--- src/rtl/mem_port_arbiter_if.sv ---
// mem_port_arbiter_if
// Bundles the fetch requester, data requester and memory-side handshakes
// for mem_port_arbiter.
//   fetch : if_req, if_addr  -> arbiter;  if_rdata, if_done  <- arbiter
//   data  : d_read, d_write, d_addr, d_wdata -> arbiter;  d_rdata, d_done <- arbiter
//   memory: mem_req, mem_we, mem_addr, mem_wdata <- arbiter;  mem_rdata, mem_ack -> arbiter
//   status: stall, owner <- arbiter
// Modports: slave = arbiter view, master = surrounding pipeline/memory view.
interface mem_port_arbiter_if #(
  parameter int ADDR_W = 32,
  parameter int DATA_W = 32
);
  logic              if_req;
  logic [ADDR_W-1:0] if_addr;
  logic [DATA_W-1:0] if_rdata;
  logic              if_done;
  logic              d_read;
  logic              d_write;
  logic [ADDR_W-1:0] d_addr;
  logic [DATA_W-1:0] d_wdata;
  logic [DATA_W-1:0] d_rdata;
  logic              d_done;
  logic              mem_req;
  logic              mem_we;
  logic [ADDR_W-1:0] mem_addr;
  logic [DATA_W-1:0] mem_wdata;
  logic [DATA_W-1:0] mem_rdata;
  logic              mem_ack;
  logic              stall;
  logic [1:0]        owner;

  modport slave (
    input  if_req, if_addr, d_read, d_write, d_addr, d_wdata, mem_rdata, mem_ack,
    output if_rdata, if_done, d_rdata, d_done, mem_req, mem_we, mem_addr, mem_wdata,
           stall, owner
  );

  modport master (
    output if_req, if_addr, d_read, d_write, d_addr, d_wdata, mem_rdata, mem_ack,
    input  if_rdata, if_done, d_rdata, d_done, mem_req, mem_we, mem_addr, mem_wdata,
           stall, owner
  );
endinterface

--- src/rtl/mem_port_arbiter.sv ---
// mem_port_arbiter
// Shares one single-ported unified memory between instruction fetch and the
// load/store datapath. Accesses are serialised through IDLE -> ISSUE -> DONE;
// data wins over fetch, read data is returned in a per-requester register,
// and stall is held while any request is outstanding.
// Ports:
//   clk   - system clock, rising edge
//   reset - synchronous, active-high
//   bus   - mem_port_arbiter_if.slave (fetch, data, memory, stall, owner)
// Parameters: ADDR_W, DATA_W, STARVE_LIMIT (fairness build only).
// Build option: define ARB_FAIRNESS_EN to let a starved fetch win after
// STARVE_LIMIT consecutive data grants; otherwise strict data priority.
module mem_port_arbiter #(
  parameter int ADDR_W       = 32,
  parameter int DATA_W       = 32,
  parameter int STARVE_LIMIT = 4
) (
  input logic             clk,
  input logic             reset,
  mem_port_arbiter_if.slave bus
);

  typedef enum logic [1:0] {IDLE, ISSUE, DONE} state_t;
  typedef enum logic [1:0] {OWN_NONE = 2'b00, OWN_FETCH = 2'b01, OWN_DATA = 2'b10} owner_t;

  state_t state, state_nxt;
  owner_t own;

  logic              mem_req_q, mem_we_q, if_done_q, d_done_q;
  logic [ADDR_W-1:0] mem_addr_q;
  logic [DATA_W-1:0] mem_wdata_q, if_rdata_q, d_rdata_q;

  logic d_pend, if_pend, fetch_override, grant_d, grant_f;

  assign d_pend  = bus.d_read | bus.d_write;
  assign if_pend = bus.if_req;

`ifdef ARB_FAIRNESS_EN
  localparam int CNT_W = (STARVE_LIMIT < 1) ? 1 : $clog2(STARVE_LIMIT + 1);
  logic [CNT_W-1:0] starve_cnt;

  assign fetch_override = if_pend & d_pend & (starve_cnt == CNT_W'(STARVE_LIMIT));

  always_ff @(posedge clk) begin
    if (reset)                  starve_cnt <= '0;
    else if (grant_f)           starve_cnt <= '0;
    else if (grant_d & if_pend) starve_cnt <= starve_cnt + CNT_W'(1);
  end
`else
  // Strict data priority; STARVE_LIMIT only matters in the fairness build.
  assign fetch_override = (STARVE_LIMIT < 0);
`endif

  always_ff @(posedge clk) begin
    if (reset) state <= IDLE;
    else       state <= state_nxt;
  end

  always_comb begin
    state_nxt = state;
    grant_d   = 1'b0;
    grant_f   = 1'b0;
    case (state)
      IDLE: begin
        if (d_pend && !fetch_override) begin
          grant_d   = 1'b1;
          state_nxt = ISSUE;
        end else if (if_pend) begin
          grant_f   = 1'b1;
          state_nxt = ISSUE;
        end
      end
      ISSUE:   if (bus.mem_ack) state_nxt = DONE;
      DONE:    state_nxt = IDLE;
      default: state_nxt = IDLE;
    endcase
  end

  // Access fields are latched at grant so requester changes during ISSUE
  // cannot disturb the memory.
  always_ff @(posedge clk) begin
    if (reset) begin
      own         <= OWN_NONE;
      mem_req_q   <= 1'b0;
      mem_we_q    <= 1'b0;
      mem_addr_q  <= '0;
      mem_wdata_q <= '0;
      if_rdata_q  <= '0;
      d_rdata_q   <= '0;
      if_done_q   <= 1'b0;
      d_done_q    <= 1'b0;
    end else begin
      if_done_q <= 1'b0;
      d_done_q  <= 1'b0;
      case (state)
        IDLE: begin
          if (grant_d) begin
            own         <= OWN_DATA;
            mem_req_q   <= 1'b1;
            mem_we_q    <= bus.d_write;   // read+write together is a write
            mem_addr_q  <= bus.d_addr;
            mem_wdata_q <= bus.d_wdata;
          end else if (grant_f) begin
            own        <= OWN_FETCH;
            mem_req_q  <= 1'b1;
            mem_we_q   <= 1'b0;
            mem_addr_q <= bus.if_addr;
          end
        end
        ISSUE: begin
          if (bus.mem_ack) begin
            mem_req_q <= 1'b0;
            mem_we_q  <= 1'b0;
            if (own == OWN_FETCH) begin
              if_rdata_q <= bus.mem_rdata;
              if_done_q  <= 1'b1;
            end else begin
              if (!mem_we_q) d_rdata_q <= bus.mem_rdata;
              d_done_q <= 1'b1;
            end
          end
        end
        DONE:    own <= OWN_NONE;
        default: own <= OWN_NONE;
      endcase
    end
  end

  assign bus.mem_req   = mem_req_q;
  assign bus.mem_we    = mem_we_q;
  assign bus.mem_addr  = mem_addr_q;
  assign bus.mem_wdata = mem_wdata_q;
  assign bus.if_rdata  = if_rdata_q;
  assign bus.d_rdata   = d_rdata_q;
  assign bus.if_done   = if_done_q;
  assign bus.d_done    = d_done_q;
  assign bus.owner     = own;
  assign bus.stall     = (if_pend & ~if_done_q) | (d_pend & ~d_done_q);

endmodule

--- src/flat_wrapper.sv ---
// flat-port wrapper written by rule: the top's interface ports become plain ports
module mem_port_arbiter_flat 
#(
  parameter int ADDR_W       = 32,
  parameter int DATA_W       = 32,
  parameter int STARVE_LIMIT = 4
)
  (clk, reset, bus_if_req, bus_if_addr, bus_d_read, bus_d_write, bus_d_addr, bus_d_wdata, bus_mem_rdata, bus_mem_ack, bus_if_rdata, bus_if_done, bus_d_rdata, bus_d_done, bus_mem_req, bus_mem_we, bus_mem_addr, bus_mem_wdata, bus_stall, bus_owner);
  mem_port_arbiter_if #(.ADDR_W(ADDR_W), .DATA_W(DATA_W)) bus_i ();
  input logic clk;
  input logic reset;
  input wire logic [$bits(bus_i.if_req)-1:0] bus_if_req;
  input wire logic [$bits(bus_i.if_addr)-1:0] bus_if_addr;
  input wire logic [$bits(bus_i.d_read)-1:0] bus_d_read;
  input wire logic [$bits(bus_i.d_write)-1:0] bus_d_write;
  input wire logic [$bits(bus_i.d_addr)-1:0] bus_d_addr;
  input wire logic [$bits(bus_i.d_wdata)-1:0] bus_d_wdata;
  input wire logic [$bits(bus_i.mem_rdata)-1:0] bus_mem_rdata;
  input wire logic [$bits(bus_i.mem_ack)-1:0] bus_mem_ack;
  output wire logic [$bits(bus_i.if_rdata)-1:0] bus_if_rdata;
  output wire logic [$bits(bus_i.if_done)-1:0] bus_if_done;
  output wire logic [$bits(bus_i.d_rdata)-1:0] bus_d_rdata;
  output wire logic [$bits(bus_i.d_done)-1:0] bus_d_done;
  output wire logic [$bits(bus_i.mem_req)-1:0] bus_mem_req;
  output wire logic [$bits(bus_i.mem_we)-1:0] bus_mem_we;
  output wire logic [$bits(bus_i.mem_addr)-1:0] bus_mem_addr;
  output wire logic [$bits(bus_i.mem_wdata)-1:0] bus_mem_wdata;
  output wire logic [$bits(bus_i.stall)-1:0] bus_stall;
  output wire logic [$bits(bus_i.owner)-1:0] bus_owner;
  assign bus_i.if_req = bus_if_req;
  assign bus_i.if_addr = bus_if_addr;
  assign bus_i.d_read = bus_d_read;
  assign bus_i.d_write = bus_d_write;
  assign bus_i.d_addr = bus_d_addr;
  assign bus_i.d_wdata = bus_d_wdata;
  assign bus_i.mem_rdata = bus_mem_rdata;
  assign bus_i.mem_ack = bus_mem_ack;
  assign bus_if_rdata = bus_i.if_rdata;
  assign bus_if_done = bus_i.if_done;
  assign bus_d_rdata = bus_i.d_rdata;
  assign bus_d_done = bus_i.d_done;
  assign bus_mem_req = bus_i.mem_req;
  assign bus_mem_we = bus_i.mem_we;
  assign bus_mem_addr = bus_i.mem_addr;
  assign bus_mem_wdata = bus_i.mem_wdata;
  assign bus_stall = bus_i.stall;
  assign bus_owner = bus_i.owner;
  mem_port_arbiter #(.ADDR_W(ADDR_W), .DATA_W(DATA_W), .STARVE_LIMIT(STARVE_LIMIT)) u_core (.clk(clk), .reset(reset), .bus(bus_i));
endmodule
--- config.mk ---
export PLATFORM = asap7
export DESIGN_NAME = mem_port_arbiter_flat
export DESIGN_NICKNAME = d
export VERILOG_FILES = /design/src/rtl/mem_port_arbiter_if.sv /design/src/rtl/mem_port_arbiter.sv /design/src/flat_wrapper.sv
export SDC_FILE = /design/constraint.sdc
export NUM_CORES = 1
export LEC_CHECK = 0
export BUFFER_PORTS_ARGS = -buffer_cell BUFx2_ASAP7_75t_R
export CORE_UTILIZATION = 45
export CORNER = TC
export DETAILED_ROUTE_END_ITERATION = 10
export PLACE_DENSITY = 0.74
export SYNTH_ARGS = -nofsm -noshare
export SYNTH_HDL_FRONTEND = slang
export SYNTH_SLANG_ARGS = --single-unit
--- constraint.sdc ---
# times in ps, capacitances in fF
create_clock -name clk -period 540 [get_ports clk]
set_clock_uncertainty 5 [all_clocks]
set_input_delay 54 -clock clk [delete_from_list [all_inputs] [get_ports clk]]
set_output_delay 54 -clock clk [all_outputs]
set_load 0.5 [all_outputs]
==> summary.md, run 1 <==
The core area is 178 µm². Across the VDD grid, the largest voltage drop is 3.01 mV. The number of antenna diodes in the final layout is 0. The library cell contributing the largest single delay on the critical path is NAND2x1. Measured on the finished design, the core utilization comes to 65.8%. Using the TritonRoute via totals, the vias-per-cell ratio works out to 6.46. The synthesized-area fraction occupied by xor and xnor cells came out at 0%.

Dividing total power by cell area gives a power density of 7540 nW/µm². The routability congestion estimate from global placement is 0.555. For this run, the slowest stage of the critical path takes 131 ps. Summed over all layers, the global routing overflow is 0. In this run, synthesis produced a sequential element count of 136. The critical path goes through INVx2 > OA21x2 > NAND2x1 > OA211x2. Ranked by instance count, the synthesized netlist is headed by INVx1, DFFHQNx1, OA211x2, AO21x1, OAI22x1.

The number of primary I/O pins came out at 269. The first global-routing pass estimated 3350 µm of wire. The cell with the most instances after synthesis was INVx1. The synthesized design spends more area on one cell type than any other, namely DFFHQNx1. The share of synthesized area in the top cell type comes to 48.5%. The H-tree was split into 4 levels.

The post-layout net count was 1,118. After clock tree synthesis, the setup repair step added 0 buffers. The synthesized netlist devotes 33.4% of its cell area to compound gates. The tools report the effective utilization at floorplan as 46.0%.

Across all layers, the routed design uses 7,074 vias. The maximum number of pins on one net before global-route repair is 63, and the post-detailed-route wirelength per cell is 1.93 µm. The TritonCTS buffer count came out at 17. Clock latency on the worst-skew pair, taken at its later pin, is 83 ps.

The tightest min-delay check is of the input port to flip-flop type. Measured against its own limit, the worst slew margin works out to 29.8%. The synthesized-area fraction occupied by and/or/nand/nor cells was 5.47%. The fraction of final layout cells sized beyond drive strength 1 works out to 54.7%. The mean area per synthesized cell came out at 0.134 µm². Dominant combinational cell family by area after synthesis: compound AO/OA/AOI/OAI gates.

The die covers 240 µm². The source of the worst hold timing path is reset. The required time at the worst-slack endpoint is 602 ps, and the total number of yosys warnings is 1. The tools report the wire length on M2 as 778 µm.

Ranked by total cell area, the synthesized netlist is headed by DFFHQNx1, OA211x2, OAI22x1, INVx1, AO21x1. STA classifies the critical path startpoint as a flip-flop. The synthesized netlist contains 24 unique library cells. The cell count after synthesis came out at 609. The cell family contributing the most delay on the critical path is simple AND/OR/NAND/NOR gates. The count of nets left with antenna violations once routing finished came out at 0. Global routing used 10.7% of the available tracks across all layers.

The row count is 49. The wire length on M4 was 231 µm; the number of global-route vias before repair was 6,783. The tools report the max-capacitance violation count as 0. Hold timing on the final database bottoms out at a slack of 6.02 ps. Total power for the finished layout comes to 0.882 mW. The clock root buffer is BUFx4. The run gives 81.8 µm² as the area of the mapped netlist. The analysis attributes to cell leakage a power of 108 nW.

Setup repair after global routing left no endpoint under its margin. Based on the critical path, the design can be clocked at up to 2.85 GHz. The biggest fanout along the worst timing path was 33; the port buffer count was 268. The TritonCTS sink count was 136.

The startpoint of the most critical register-to-register path is u_core.bus.owner[1]$_SDFFE_PP0P_. Data arrives at the worst endpoint at 413 ps. The critical path launch point was u_core.bus.owner[1]$_SDFFE_PP0P_. The vertical die dimension is 15.5 µm. After filler insertion, the fill cell instance count of the layout stands at 904. After Yosys synthesis, full adders, half adders and majority gates account for 0% of the synthesized area. The most used flip-flop cell after synthesis is DFFHQNx1. The worst setup path is captured at a flip-flop.

TritonCTS built the clock tree. The number of buffer and inverter instances along the worst setup path was 1; the count of pins over their slew limit was 0. The number of nets in the synthesized netlist is 743.

After synthesis, flip-flops and latches occupy 48.5% of the total area. The flow ran to the end, and the final reports show no timing, DRC or antenna violations. Die outline width: 15.5 µm.

The smallest clock period supported by the final layout is computed as 351 ps. Wires add up to 2110 µm. The count of endpoints failing hold in the final timing report is 0, and the share of synthesized flip-flops with an asynchronous set or reset is 0%. The clock passes through at most 2 buffers.

The first TritonRoute pass finished after 5 iterations. The post-detailed-route DRC marker count was 0; the number of DRC markers in iteration 0 was 126. The final total negative setup slack is 0 ps, and the final cycle utilization of the critical path is 65.0%. From synthesis to final layout, the design area changed by 43.0%.

The wire-length estimate of the detail-placed layout is 1390 µm. For the pin with the worst max-slew slack, the measured transition is 225 ps. The clock input transition at the sequential cells of the worst setup and hold paths works out to 16 ps. The critical path is of the flip-flop to flip-flop type. The routed design uses 974 µm of M3 wire.

The tools report the number of setup violations in the final report as 0.
## cell families (layout without fill, tap and decap cells)
kind of cell	Yosys count	after routing
AND/OR/NAND/NOR	50	50
AO/OA/AOI/OAI	235	235
flip-flops	136	136
buffers and inverters	188	576
## cell usage in the layout (no fill, tap or decap), types with 2 or more instances in the layout
master / instances
AND2x2: 2
INVx6: 3
NAND2x1: 38
NOR2x1: 3
INVx2: 2
BUFx2: 399
AO21x1: 66
DFFHQNx1: 136
OA21x2: 5
INVx1: 136
OAI22x1: 64
BUFx24: 5
BUFx4f: 2
BUFx10: 17
BUFx3: 8
OA211x2: 96
AND3x1: 2
## final cells by class
| cell class | count | area [µm²] | share of cell area [%] |
|---|---|---|---|
| Multi-Input combinational cell | 285 | 31.8 | 27.2 |
| Clock inverter | 6 | 0.846 | 0.723 |
| Sequential cell | 136 | 39.7 | 33.9 |
| Timing Repair Buffer | 406 | 29.7 | 25.4 |
| Inverter | 138 | 6.07 | 5.18 |
| Tap cell | 98 | 2.86 | 2.44 |
| Clock buffer | 26 | 6.07 | 5.18 |
## registers in the layout, indices dropped and copies added, names as in the netlist
register,cells
u_core.bus.d_done,1
u_core.bus.d_rdata,32
u_core.bus.if_done,1
u_core.bus.if_rdata,32
u_core.bus.mem_addr,32
u_core.bus.mem_req,1
u_core.bus.mem_wdata,32
u_core.bus.mem_we,1
u_core.bus.owner,2
u_core.state,2
## routing by layer
| metal | up-vias | GRT usage (%) | part of all wire [%] |
|---|---|---|---|
| M1 | 2805 | - | - |
| M2 | 3603 | 23.8 | 37 |
| M3 | 506 | 20.2 | 46 |
| M4 | 160 | 4.43 | 11 |
| M5 | 0 | 4.25 | 6.1 |
| M6 | 0 | 0 | 0 |
| M7 | - | 0 | 0 |
## through the flow
stage,setup WS [ps],cell area [µm²],std cells
floorplan,304,81.8,609
global placement,188,101,933
detailed placement,185,101,933
CTS,187,117,1095
global route,173,117,1095
finish,189,117,1095
## worst reg2reg max path: stages (launching register included)
cell      delay (ps)
DFFHQNx1          58
INVx2             13
OA21x2            62
NAND2x1          134
OA211x2           64
## where the power goes
part | switching [mW] | total [mW] | internal, mW
Combinational | 0.0750 | 0.164 | 0.0889
Sequential | 0.0109 | 0.344 | 0.333
Clock | 0.129 | 0.374 | 0.245
Total | 0.215 | 0.882 | 0.667
## worst paths after layout
check,cells past startpoint,slack [ps],end
min reg2reg,1,47,u_core.bus.mem_addr[6]$_SDFFE_PP0P_
max,4,189,u_core.bus.d_rdata[2]$_SDFFE_PP0P_
min,3,6,u_core.bus.owner[1]$_SDFFE_PP0P_
max reg2reg,4,189,u_core.bus.d_rdata[2]$_SDFFE_PP0P_
## repair_timing
item,CTS,global route
resized for setup,0,0
endpoints found under the hold margin,132,0
hold buffers,130,0
Power figures use the tool's default switching activity.
==> inputs of run 2 (changes only) <==
==> constraint.sdc (replaced) <==
# times in ps, capacitances in fF
create_clock -name clk -period 330 [get_ports clk]
set_clock_uncertainty 5 [all_clocks]
set_input_delay 33 -clock clk [delete_from_list [all_inputs] [get_ports clk]]
set_output_delay 33 -clock clk [all_outputs]
set_load 0.5 [all_outputs]
==> run 2 against run 1 <==
Against the previous run: cell count is 13% higher; sequential cell count stayed put; via count is 11% higher; clock power is 36% higher; total power is 57% higher; sequential power is 64% higher; wire length is 12% higher; critical endpoint is now u_core.bus.mem_addr[4]$_SDFFE_PP0P_; largest cell class is now non-clock buffers; highest routed layer unchanged.
==> summary.md, run 2 (synthesized netlist as in run 1, its figures left out) <==
The flow ran to the end, and the final reports show no timing, DRC or antenna violations. The TritonCTS buffer count was 17 (unchanged); the routed length on M3 was 1140 µm (was 974 µm). The post-detailed-route wirelength per cell is 1.92 µm (was 1.93 µm), and the die area is 240 µm² (unchanged). The post-detailed-route DRC marker count is 0 (unchanged), and the max-capacitance violation count is 0 (unchanged).

The wire length on M4 is 262 µm (was 231 µm), and the relative slew slack is 40.6% (was 29.8%). The logs give 66 (was 63) for the maximum number of pins on one net before global-route repair and 0 (unchanged) for the overall overflow remaining after global route. The tools report the endpoint kind of the worst setup timing path as a flip-flop (unchanged).

The clock input transition at the sequential cells of the worst setup and hold paths works out to 15 ps (was 16 ps). Clock root buffer: BUFx4 (unchanged). The tools report the arrival time at the worst endpoint as 382 ps (was 413 ps).

The tools report the leakage dissipation as 118 nW (was 108 nW). The startpoint of the most critical register-to-register path is u_core.state[0]$_SDFFE_PP0P_ (was u_core.bus.owner[1]$_SDFFE_PP0P_). For the post-layout net count, the log shows 1,259 (was 1,118).

The final antenna diode count is 0 (unchanged), and the power density relative to cell area is 10,900 nW/µm² (was 7540 nW/µm²). The tools report the endpoint of the most critical register-to-register path as u_core.bus.mem_addr[4]$_SDFFE_PP0P_ (was u_core.bus.d_rdata[2]$_SDFFE_PP0P_). The count of endpoints failing hold in the final timing report was 0 (unchanged); the number of DRC markers in iteration 0 was 198 (was 126). The average via count per standard cell came out at 6.38 (was 6.46). The tools report the detailed-route via count as 7,883 (was 7,074). The tools report the post-cts sizing count as 0 (unchanged). The share of power burned in registers came out at 40.8% (was 39.0%). The effective utilization at floorplan came out at 46.0% (unchanged). The tools report the first-pass detailed-route iteration total as 4 (was 5). The biggest fanout along the worst timing path works out to 37 (was 33). The instance count on the critical path works out to 7 (was 4). The vertical die dimension is 15.5 µm (unchanged). Design internal power: 1.03 mW (was 0.667 mW). The logs give 82 ps (was 83 ps) for the source-to-sink clock delay at the later pin of the worst-skew pair and 0.563 (was 0.555) for the routability congestion estimate from global placement. The run gives 1420 µm (was 1390 µm) as the half-perimeter wire length of the detailed placement result. The fraction of final layout cells sized beyond drive strength 1 is 60.3% (was 54.7%).

The core area came out at 178 µm² (unchanged). Minimum setup slack among reg-to-reg paths: 11 ps (was 189 ps). Number of buffer and inverter instances along the worst setup path: 3 (was 1).

The total routed wirelength was 2370 µm (was 2110 µm); the actual slew at the worst max-slew pin was 190 ps (was 225 ps). The die outline width came out at 15.5 µm (unchanged). Setup repair after global routing left no endpoint under its margin. Net switching fraction of the power: 25.8% (was 24.4%).

The number of global-route vias before repair was 7,249 (was 6,783); the reported net switching power was 0.356 mW (was 0.215 mW). For the power share of the clock group, the log shows 36.8% (was 42.4%). The pre-CTS setup slack came out at 61.0 ps (was 185 ps). The logic depth of the worst register-to-register path came out at 7 (was 4). The capture point of the critical path is u_core.bus.mem_addr[4]$_SDFFE_PP0P_ (was u_core.bus.d_rdata[2]$_SDFFE_PP0P_).

The logs give 11.6% (was 10.7%) for the total global-route track usage and 136 (unchanged) for the TritonCTS sink count. The wire length on M2 was 824 µm (was 778 µm). The critical path launch point was u_core.state[0]$_SDFFE_PP0P_ (was u_core.bus.owner[1]$_SDFFE_PP0P_).

The wire length of the first global-routing pass is 3630 µm (was 3350 µm), and the number of buffers on the longest clock path is 2 (unchanged). The count of pins over their slew limit came out at 0 (unchanged). Cell family contributing the most delay on the critical path: simple AND/OR/NAND/NOR gates (unchanged). The number of primary I/O pins was 269 (unchanged); the number of setup violations in the final report was 0 (unchanged). Port buffer count: 268 (unchanged). The tools report the critical path launch point type as a flip-flop (unchanged). The signed area change from the synthesized netlist to the final layout works out to 54.4% (was 43.0%). The critical setup path kind is flip-flop to flip-flop (unchanged). Largest voltage drop on the vdd net: 4.47 mV (was 3.01 mV).

The commonest non-fill, non-tap cell in the layout is BUFx2 (unchanged). The number of levels in the clock H-tree is 4 (unchanged). The combinational share of power was 22.4% (was 18.6%). Worst min-delay path category: input port to flip-flop (unchanged).

The achievable frequency was 3.13 GHz (was 2.85 GHz). The number of antenna-violating nets in the routed design is 0 (unchanged). The final total negative setup slack is 0 ps (unchanged), and the final cycle utilization of the critical path is 96.8% (was 65.0%). The clock period minus worst slack works out to 319 ps (was 351 ps). The library cell contributing the largest single delay on the critical path is DFFHQNx1 (was NAND2x1). The row count is 49 (unchanged). The delay of the slowest cell on the worst path was 71 ps (was 131 ps); the post-layout worst setup margin was 10.6 ps (was 189 ps).

Commonest non-fill, non-tap cells in the layout: BUFx2, INVx1, DFFHQNx1, OA211x2, AO21x1 (unchanged). Cell-by-cell listing of the critical path: AND2x4 > AND2x2 > BUFx6f > OAI22x1 > BUFx2 > OAI22x1 > BUFx2 (was INVx2 > OA21x2 > NAND2x1 > OA211x2). TritonCTS built the clock tree. The required time at the worst-slack endpoint is 393 ps (was 602 ps).
run 2: changes by cell type in the layout (fill, tap and decap cells not counted), sizes merged:
cell     previous run  this run
BUF               432       572
CKINVDC             1         0
INV               143       145
run 2: worst min path at each step:
| stage | cells after the start | endpoint | slack (ps) | start |
|---|---|---|---|---|
| floorplan | 1 | u_core.bus.mem_we$_SDFFE_PP0P_ | 23 | reset |
| global placement | 1 | u_core.bus.mem_addr[29]$_SDFFE_PP0P_ | 47 | u_core.bus.mem_addr[29]$_SDFFE_PP0P_ |
| detailed placement | 1 | u_core.bus.mem_addr[12]$_SDFFE_PP0P_ | 47 | u_core.bus.mem_addr[12]$_SDFFE_PP0P_ |
| CTS | 2 | u_core.bus.d_rdata[30]$_SDFFE_PP0P_ | -24 | bus_mem_rdata[30] |
| global route | 5 | u_core.bus.mem_addr[7]$_SDFFE_PP0P_ | 0.2 | bus_if_addr[7] |
| finish | 5 | u_core.bus.mem_addr[7]$_SDFFE_PP0P_ | 4 | bus_if_addr[7] |
run 2: layout make-up:
type                            count  area, µm²
Clock buffer                       25       4.80
Sequential cell                   136       39.7
Clock inverter                      7      0.627
Multi-Input combinational cell    285       31.8
Timing Repair Buffer              547       40.5
Tap cell                           98       2.86
Fill cell                         791       51.6
Inverter                          138       6.07
run 2: stage by stage:
step                      power, mW  hold slack, ps  utilization, %  cells  instance area (µm²)
final                          1.38            3.55            71.0   1236                  126
after global routing           1.42           0.174            71.0   1236                  126
after CTS                      1.37           -24.5            68.1   1166                  121
after detailed placement      0.818            47.2            57.1    939                  102
after global placement        0.817            47.1            57.1    939                  102
after floorplan               0.732            22.7               -    609                 81.8
run 2: repair_timing:
action,4_1_cts,5_1_grt
setup endpoints to repair,0,0
hold buffers,195,70
setup buffers,0,0
hold endpoints to repair,134,64
run 2: power groups by stage:
| stage | combinational, mW | sequential [mW] | clock (mW) |
|---|---|---|---|
| 3_5_place_dp | 0.239 | 0.579 | 0 |
| 3_3_place_gp | 0.239 | 0.579 | 0 |
| 4_1_cts | 0.290 | 0.564 | 0.514 |
| 5_1_grt | 0.323 | 0.566 | 0.528 |
| 6_report | 0.309 | 0.565 | 0.509 |
| 2_1_floorplan | 0.155 | 0.577 | 0 |
run 2: worst reg2reg max path: stages (launching register included):
cell and delay, ps:
DFFHQNx1 71, AND2x4 52, AND2x2 48, BUFx6f 36, OAI22x1 31, BUFx2 26
OAI22x1 14, BUFx2 24
run 2: per-layer routing:
layer	GRT usage, %	vias up	part of all wire [%]
M1	-	3087	-
M2	25.3	4009	35
M3	22.1	626	48
M4	4.29	161	11
M5	5.08	0	6.0
M6	0	0	0
M7	0	-	0
